<file path="src/rtl/interrupt_controller.sv">
// rtl/interrupt_controller.sv - memory-mapped fixed-priority interrupt controller
// Masks level requests, raises irq, latches the acknowledged source ID until EOI.
module interrupt_controller #(
   parameter int               BITS        = 32,
   parameter int               NUM_SRC     = 4,
   parameter logic [BITS-1:0]  IDN_BASE    = 32'hF0000100,
   parameter logic [BITS-1:0]  MASK_BASE   = 32'hF0000104,
   parameter logic [BITS-1:0]  PEND_BASE   = 32'hF0000108,
   parameter logic [BITS-1:0]  EOI_BASE    = 32'hF000010C,
   parameter logic [BITS-1:0]  SPURIOUS_ID = {BITS{1'b1}}
) (
   input  logic               clk,
   input  logic               reset,
   input  logic               we,
   input  logic               re,
   input  logic [BITS-1:0]    memAddr,
   input  logic [BITS-1:0]    dataBusIn,
   output logic [BITS-1:0]    dataBusOut,
   input  logic [NUM_SRC-1:0] req,
   input  logic               int_ack,
   output logic               irq,
   output logic               in_service,
   output logic [BITS-1:0]    debug
);

   localparam int ID_W = (NUM_SRC > 1) ? $clog2(NUM_SRC) : 1;
   localparam logic [BITS-1:0] ONE = {{(BITS-1){1'b0}}, 1'b1};
   // Writable MASK bits: GIE at the top, one enable per source at the bottom.
   localparam logic [BITS-1:0] MASK_VALID = (ONE << (BITS-1)) | ((ONE << NUM_SRC) - ONE);

   typedef enum logic [1:0] {
      ST_IDLE    = 2'd0,
      ST_REQ     = 2'd1,
      ST_SERVICE = 2'd2
   } state_t;

   state_t              state_q, state_d;
   logic [BITS-1:0]     mask_q, mask_d;
   logic [BITS-1:0]     idn_q, idn_d;

   logic [NUM_SRC-1:0]  pend;
   logic [ID_W-1:0]     win_id;
   logic                none;
   logic                gie;
   logic                mask_wr;
   logic                eoi_wr;
   logic                rd;

   assign pend    = req & mask_q[NUM_SRC-1:0];
   assign none    = ~|pend;
   assign gie     = mask_q[BITS-1];
   assign mask_wr = we && (memAddr == MASK_BASE);
   assign eoi_wr  = we && (memAddr == EOI_BASE);
   assign rd      = re && !we;

   always_comb begin
      win_id = '0;
      for (int i = NUM_SRC-1; i >= 0; i--) begin
         if (pend[i]) win_id = ID_W'(i);
      end
   end

   always_comb begin
      state_d = state_q;
      mask_d  = mask_q;
      idn_d   = idn_q;
      if (mask_wr) mask_d = dataBusIn & MASK_VALID;
      case (state_q)
         ST_IDLE: begin
            if (gie && !none) state_d = ST_REQ;
         end
         ST_REQ: begin
            if (int_ack) begin
               state_d = ST_SERVICE;
               idn_d   = none ? SPURIOUS_ID : {{(BITS-ID_W){1'b0}}, win_id};
            end else if (none || !gie) begin
               state_d = ST_IDLE;
            end
         end
         ST_SERVICE: begin
            if (eoi_wr) state_d = ST_IDLE;
         end
         default: state_d = ST_IDLE;
      endcase
   end

   always_ff @(posedge clk) begin
      if (!reset) begin
         state_q <= ST_IDLE;
         mask_q  <= '0;
         idn_q   <= SPURIOUS_ID;
      end else begin
         state_q <= state_d;
         mask_q  <= mask_d;
         idn_q   <= idn_d;
      end
   end

   assign irq        = (state_q == ST_REQ);
   assign in_service = (state_q == ST_SERVICE);

   always_comb begin
      dataBusOut = '0;
      if (rd) begin
         if (memAddr == IDN_BASE)       dataBusOut = idn_q;
         else if (memAddr == MASK_BASE) dataBusOut = mask_q;
         else if (memAddr == PEND_BASE) dataBusOut = {{(BITS-NUM_SRC){1'b0}}, pend};
      end
   end

   always_comb begin
      debug                = '0;
      debug[BITS-1:BITS-2] = state_q;
      debug[ID_W-1:0]      = win_id;
   end

endmodule

</file>
<file path="config.mk">
export PLATFORM = asap7
export DESIGN_NAME = interrupt_controller
export DESIGN_NICKNAME = d
export VERILOG_FILES = /design/src/rtl/interrupt_controller.sv
export SDC_FILE = /design/constraint.sdc
export NUM_CORES = 1
export LEC_CHECK = 0
export ABC_AREA = 1
export BUFFER_PORTS_ARGS = -buffer_cell BUFx2_ASAP7_75t_R
export CELL_PAD_IN_SITES_DETAIL_PLACEMENT = 2
export CELL_PAD_IN_SITES_GLOBAL_PLACEMENT = 2
export CORE_ASPECT_RATIO = 0.75
export CORE_MARGIN = 3
export CORE_UTILIZATION = 22
export CORNER = WC
export CTS_CLUSTER_DIAMETER = 25
export CTS_CLUSTER_SIZE = 25
export DETAILED_ROUTE_END_ITERATION = 7
export MAX_ROUTING_LAYER = M5
export PLACE_DENSITY_LB_ADDON = 0.2
export SLEW_MARGIN = 20
export SYNTH_ARGS = -nofsm -noshare
export SYNTH_HDL_FRONTEND = slang
export SYNTH_SLANG_ARGS = --single-unit
export TNS_END_PERCENT = 1
</file>
<file path="constraint.sdc">
# times in ps, capacitances in fF
create_clock -name clk -period 1064 [get_ports clk]
set_input_delay 212.8 -clock clk [delete_from_list [all_inputs] [get_ports clk]]
set_output_delay 212.8 -clock clk [all_outputs]
set_load 1 [all_outputs]
</file>
==> flow_summary.json, run 1 <==
{
  "synth_top_area_share_pct": 19.5,
  "worstHoldStart": "idn_q[1]",
  "finalWirelength_um": 747,
  "ff_latch_area_sq_um": 2.92,
  "cts_setup_buffers": 0,
  "cts.clk_slew.worst_paths_ps": 22,
  "critical_path_required_ps": 851,
  "cp-end-kind": "primary output",
  "worstPathArrival_ps": 583,
  "switching_power_mw": 0.00659,
  "fp.dieW_um": 17.3,
  "peakVddDrop_uv": 318,
  "grt_pass1_vias": 1720,
  "r2r_end": "idn_q[1]",
  "wl_per_cell_um": 2.31,
  "synth_area_leaders": "BUFx2, DFFHQNx1, NOR2x1",
  "worst_slack_ps": 268,
  "tightest_slew_ps": 112,
  "numCtsBuffers": 3,
  "grt_setup_unrepaired": "false",
  "chipHeight_um": 14.5,
  "cap_violations": 0,
  "port_buffers": 83,
  "cts_resized": 0,
  "drive_gt1_share_pct": 45.6,
  "path_max_fanout": 12,
  "final.setup.tns_ps": 0,
  "drt-initial-drc-count": 25,
  "syn_area_sq_um": 21.0,
  "viasPerCell": 4.96,
  "maxSlewViolCount": 0,
  "utilization_pct": 28.9,
  "hold_buffers": 0,
  "power_leakage_nw": 327,
  "max_freq_mhz": 1260,
  "ant_nets": 0,
  "synth_seq_cells": 10,
  "rrSetupSlack_ps": 765,
  "nNetsFinal": 338,
  "globalRoutem3Util_pct": 6.02,
  "r2r-start": "state_q[0]",
  "swShare_pct": 29.7,
  "use_m2_pct": 6.70,
  "cts_root_buf": "BUFx4",
  "grtUsagem4_pct": 3.39,
  "synth_top_cell_by_area": "BUFx2",
  "antenna_cells": 0,
  "ys_types": 28,
  "dieArea_sq_um": 250,
  "clockBufferDepth": 2,
  "min_path_cells": 2,
  "dp_hpwl_um": 721,
  "grt_pass1_wl_um": 1080,
  "clock-sinks": 10,
  "cts_tree": "built",
  "fillers": 551,
  "p_seq_share_pct": 39.6,
  "drc": 0,
  "initial_core_util_pct": 23.1,
  "grt_remaining_overflow": 0,
  "grt.total_usage_pct": 4.64,
  "p_int_mw": 0.0153,
  "comb_power_share_pct": 29.7,
  "seq_area_frac_synth_pct": 13.9,
  "grt_max_degree": 28,
  "final_common_cell": "BUFx2",
  "multiInputGateArea_sq_um": 12.6,
  "status": "completed",
  "fin_worst_skew_ps": 1.31,
  "vias": 1601,
  "worstHoldEndpoint": "idn_q[1]",
  "powerDensity_nw_per_um2": 844,
  "path_class": "in2out",
  "crit_path_start_kind": "primary input",
  "pwr-share-clk_pct": 30.7,
  "final-setup-viol-count": 0,
  "pre_cts_ws_ps": 240,
  "hold_violations": 0,
  "rows": 30,
  "reg2regPathDepth": 5,
  "h-tree-depth": 1,
  "io_pins": 139,
  "layout_common_cells": "BUFx2, TIELOx1, NOR2x1",
  "dr.pass1.iters": 2,
  "core_area_sq_um": 91.0,
  "insertion_delay_ps": 67,
  "finalCriticalPeriod_ps": 796,
  "area_growth_syn_to_layout_pct": 25.5,
  "avgSynthCellArea_sq_um": 0.102,
  "relSlewSlack_pct": 65.0,
  "postSynthCellCount": 205,
  "gp_congestion": 0.535,
  "top_usage_layer": "M2",
  "yosys_warnings": 1,
  "hp-class": "reg2reg",
  "finalCritPeriodShare_pct": 74.8
}
-- worst max-delay path, stage by stage --
cell and delay [ps]:
BUFx2 25, AND2x4 30, NAND2x1 17, NOR2x1 24, NAND2x2 39, NOR3x2 38, NAND2x2 36, INVx1 35
BUFx4f 45, BUFx4f 40, BUFx2 36
-- through the flow --
stage               power [mW]  hold slack [ps]  cell area [sq um]  std cells
detailed placement      0.0156              102               25.8        318
global placement        0.0156              101               25.8        318
floorplan               0.0139             97.6               22.2        232
finish                  0.0222              102               26.3        323
global route            0.0233              108               26.3        323
CTS                     0.0223              102               26.1        321
-- flip-flops by register name, indices dropped and copies added, names as in the netlist --
register	cells
state_q	2
mask_q	5
idn_q	3
-- synthesized netlist by cell type --
| library cell | number |
|---|---|
| AO21x1 | 7 |
| INVx5 | 1 |
| OA211x2 | 2 |
| BUFx2 | 56 |
| AND3x1 | 3 |
| NAND2x1 | 18 |
| OAI21x1 | 12 |
| AOI21x1 | 14 |
| NOR2x1 | 23 |
| OA21x2 | 1 |
| OR4x1 | 1 |
| OR3x1 | 1 |
| INVx2 | 7 |
| NAND2x2 | 7 |
| BUFx3 | 1 |
| INVx3 | 1 |
| NOR2x2 | 5 |
| NAND3x1 | 5 |
| DFFHQNx1 | 10 |
| AND2x2 | 3 |
| NAND3x2 | 1 |
| INVx1 | 16 |
| TIELOx1 | 1 |
| AO22x1 | 1 |
| NOR3x1 | 3 |
| NOR3x2 | 1 |
| AND4x1 | 1 |
| AND2x4 | 3 |
-- routing by layer --
| metal | wire (um) | up-vias |
|---|---|---|
| M1 | - | 676 |
| M2 | 271 | 734 |
| M3 | 282 | 123 |
| M4 | 125 | 68 |
| M5 | 67 | 0 |
| M6 | 0 | 0 |
| M7 | 0 | - |
-- worst max path at each step --
stage	start	endpoint	slack, ps	cells past startpoint
global placement	we	dataBusOut[13]	248	8
floorplan	we	dataBusOut[10]	294	8
detailed placement	we	dataBusOut[12]	240	8
global route	memAddr[20]	dataBusOut[27]	242	11
CTS	we	dataBusOut[12]	241	8
finish	memAddr[31]	dataBusOut[4]	268	11
-- power by group through the flow --
stage	Clock, mW	Combinational (mW)	Sequential (mW)
after global placement	0	0.00650	0.00909
after floorplan	0	0.00485	0.00909
after detailed placement	0	0.00654	0.00909
after global routing	0.00728	0.00719	0.00879
after CTS	0.00698	0.00655	0.00879
final	0.00683	0.00660	0.00879
-- layout make-up --
class | instances | share of cell area (%)
Multi-Input combinational cell | 112 | 47.7
Timing Repair Buffer | 85 | 23.9
Sequential cell | 10 | 11.1
Tap cell | 60 | 6.64
Inverter | 25 | 4.87
Tie cell | 28 | 4.65
Clock buffer | 3 | 1.16
-- cell families (layout without fill, tap and decap cells) --
| kind of cell | count (synthesis) | in the layout | synth area share, % |
|---|---|---|---|
| AOI/OAI and AO/OA | 37 | 37 | 19.6 |
| DFF | 10 | 10 | 13.9 |
| other | 1 | 28 | 0.208 |
| buffers and inverters | 82 | 113 | 26.0 |
| and+or+nand+nor | 75 | 75 | 40.3 |
Note: power is estimated with default switching activity, not from simulation.
==> run 2: changes to the inputs <==
--- a/config.mk
+++ b/config.mk
@@ -11,7 +11,7 @@
 export CELL_PAD_IN_SITES_GLOBAL_PLACEMENT = 2
 export CORE_ASPECT_RATIO = 0.75
 export CORE_MARGIN = 3
-export CORE_UTILIZATION = 22
+export CORE_UTILIZATION = 20
 export CORNER = WC
 export CTS_CLUSTER_DIAMETER = 25
 export CTS_CLUSTER_SIZE = 25
==> constraint.sdc (replaced) <==
# times in ps, capacitances in fF
create_clock -name clk -period 833 [get_ports clk]
set_input_delay 166.6 -clock clk [delete_from_list [all_inputs] [get_ports clk]]
set_output_delay 166.6 -clock clk [all_outputs]
set_load 1 [all_outputs]
==> run 2 against run 1 <==
Net effect: clock power up 29%; critical path depth is the same; first-iteration DRC count is 80% lower; wire length increased by 0.13%; non-clock buffer count stayed put; sequential power rose by 27%; total power grew 28%; sequential cell count unchanged; critical endpoint is now dataBusOut[23]; largest cell class unchanged; largest power group unchanged; highest routed layer unchanged.
==> flow_summary.json, run 2 (synthesis gave the netlist of run 1 again) <==
{
  "status": "completed",
  "core_area_sq_um": 98.5,
  "slowest_delay_ps": 52,
  "path_class": "in2out",
  "worst_slack_ps": 112,
  "hp-class": "reg2reg",
  "final_common_cell": "BUFx2",
  "numCtsBuffers": 3,
  "clock-sinks": 10,
  "dp_hpwl_um": 720,
  "powerDensity_nw_per_um2": 1080,
  "grt_setup_unrepaired": "false",
  "drive_gt1_share_pct": 45.6,
  "cp-end-kind": "primary output",
  "hold_buffers": 0,
  "crit_path_start_kind": "primary input",
  "power_leakage_nw": 326,
  "grt_pass1_wl_um": 1060,
  "port_buffers": 83,
  "chipHeight_um": 14.9,
  "cts_root_buf": "BUFx4",
  "path_max_fanout": 11,
  "cts_tree": "built",
  "clockBufferDepth": 2,
  "viasPerCell": 5.00,
  "drt-initial-drc-count": 5,
  "largest_register_ffs": 5,
  "grt_max_degree": 28,
  "finalCriticalPeriod_ps": 721,
  "max_freq_mhz": 1390,
  "vias": 1625,
  "finalWirelength_um": 748,
  "io_pins": 139,
  "cts.clk_slew.worst_paths_ps": 22,
  "maxSlewViolCount": 0,
  "peakVddDrop_uv": 301,
  "final-setup-viol-count": 0,
  "utilization_pct": 26.8,
  "pre_cts_ws_ps": 104,
  "hold_violations": 0,
  "cap_violations": 0,
  "finalCritPeriodShare_pct": 86.6,
  "critical_path_required_ps": 666,
  "insertion_delay_ps": 68,
  "critPathBufInv": 5,
  "antenna_cells": 0,
  "cpMaxStageDelayCell": "BUFx3",
  "grt.total_usage_pct": 4.30,
  "nNetsFinal": 338,
  "layout_common_cells": "BUFx2, TIELOx1, NOR2x1",
  "area_growth_syn_to_layout_pct": 25.6,
  "worstPathArrival_ps": 555,
  "reg_top3": "mask_q (5), idn_q (3), state_q (2)",
  "cts_setup_buffers": 0,
  "numPlacedInstances": 320,
  "gp_congestion": 0.562,
  "fp.dieW_um": 17.8,
  "drc": 0,
  "wl_per_cell_um": 2.30,
  "grt_remaining_overflow": 0,
  "ant_nets": 0,
  "dr.pass1.iters": 3,
  "h-tree-depth": 1,
  "stdcell_count": 325,
  "final.setup.tns_ps": 0,
  "cts_resized": 0,
  "grt_pass1_vias": 1633,
  "cp_top_family": "buffers and inverters",
  "regMostFlops": "mask_q",
  "dieArea_sq_um": 265,
  "tightest_slew_ps": 123,
  "relSlewSlack_pct": 61.4,
  "initial_core_util_pct": 21.3,
  "rows": 31,
  "fillers": 580,
  "fin_worst_skew_ps": 2.66,
  "path_cells": "BUFx2 -> AND2x4 -> NAND2x1 -> NOR2x1 -> NAND2x2 -> NOR3x2 -> NAND2x2 -> INVx1 -> BUFx3 -> BUFx4f -> BUFx2"
}
## run 2: metrics by stage
step / total power, mW / hold WS (ps) / area, sq um
after detailed placement: 0.0198 / 103 / 25.9
after global routing: 0.0298 / 109 / 26.4
after global placement: 0.0198 / 104 / 25.9
after CTS: 0.0285 / 104 / 26.2
after floorplan: 0.0177 / 97.6 / 22.2
final: 0.0284 / 103 / 26.4
## run 2: per-layer routing
layer / up-vias / GRT usage (%) / wire [um]
M5: 0 / 2.52 / 103
M7: - / - / 0
M2: 752 / 5.86 / 260
M1: 676 / - / -
M4: 75 / 2.77 / 105
M6: 0 / - / 0
M3: 122 / 5.41 / 278
## run 2: cell type report
type                            count  area, sq um  share of cell area [%]
Tie cell                           28         1.22                    4.65
Tap cell                           62         1.81                    6.86
Timing Repair Buffer               85         6.25                    23.7
Multi-Input combinational cell    112         12.6                    47.7
Clock buffer                        3        0.306                    1.16
Sequential cell                    10         2.92                    11.1
Inverter                           25         1.28                    4.87
## run 2: tightest hold or removal path, stage by stage, from the launching register on
cell	delay, ps
DFFHQNx1	72
INVx1	19
AO21x1	33
## run 2: path summary, 6_finish.rpt
check | startpoint | to | slack (ps) | cells past startpoint
worst max-delay path | memAddr[31] | dataBusOut[23] | 112 | 11
worst min-delay path | idn_q[1] | idn_q[1] | 103 | 2
worst max register to register | state_q[0] | idn_q[1] | 535 | 5
worst min register to register | idn_q[1] | idn_q[1] | 103 | 2
## run 2: where the power goes
group / switching, mW / internal, mW / total, mW / leakage [nW]
combinational: 0.00474 / 0.00330 / 0.00833 / 294
clock: 0.00377 / 0.00505 / 0.00883 / 4.95
sequential: 0.000000000000716 / 0.0112 / 0.0112 / 27.5
total: 0.00851 / 0.0195 / 0.0284 / 326
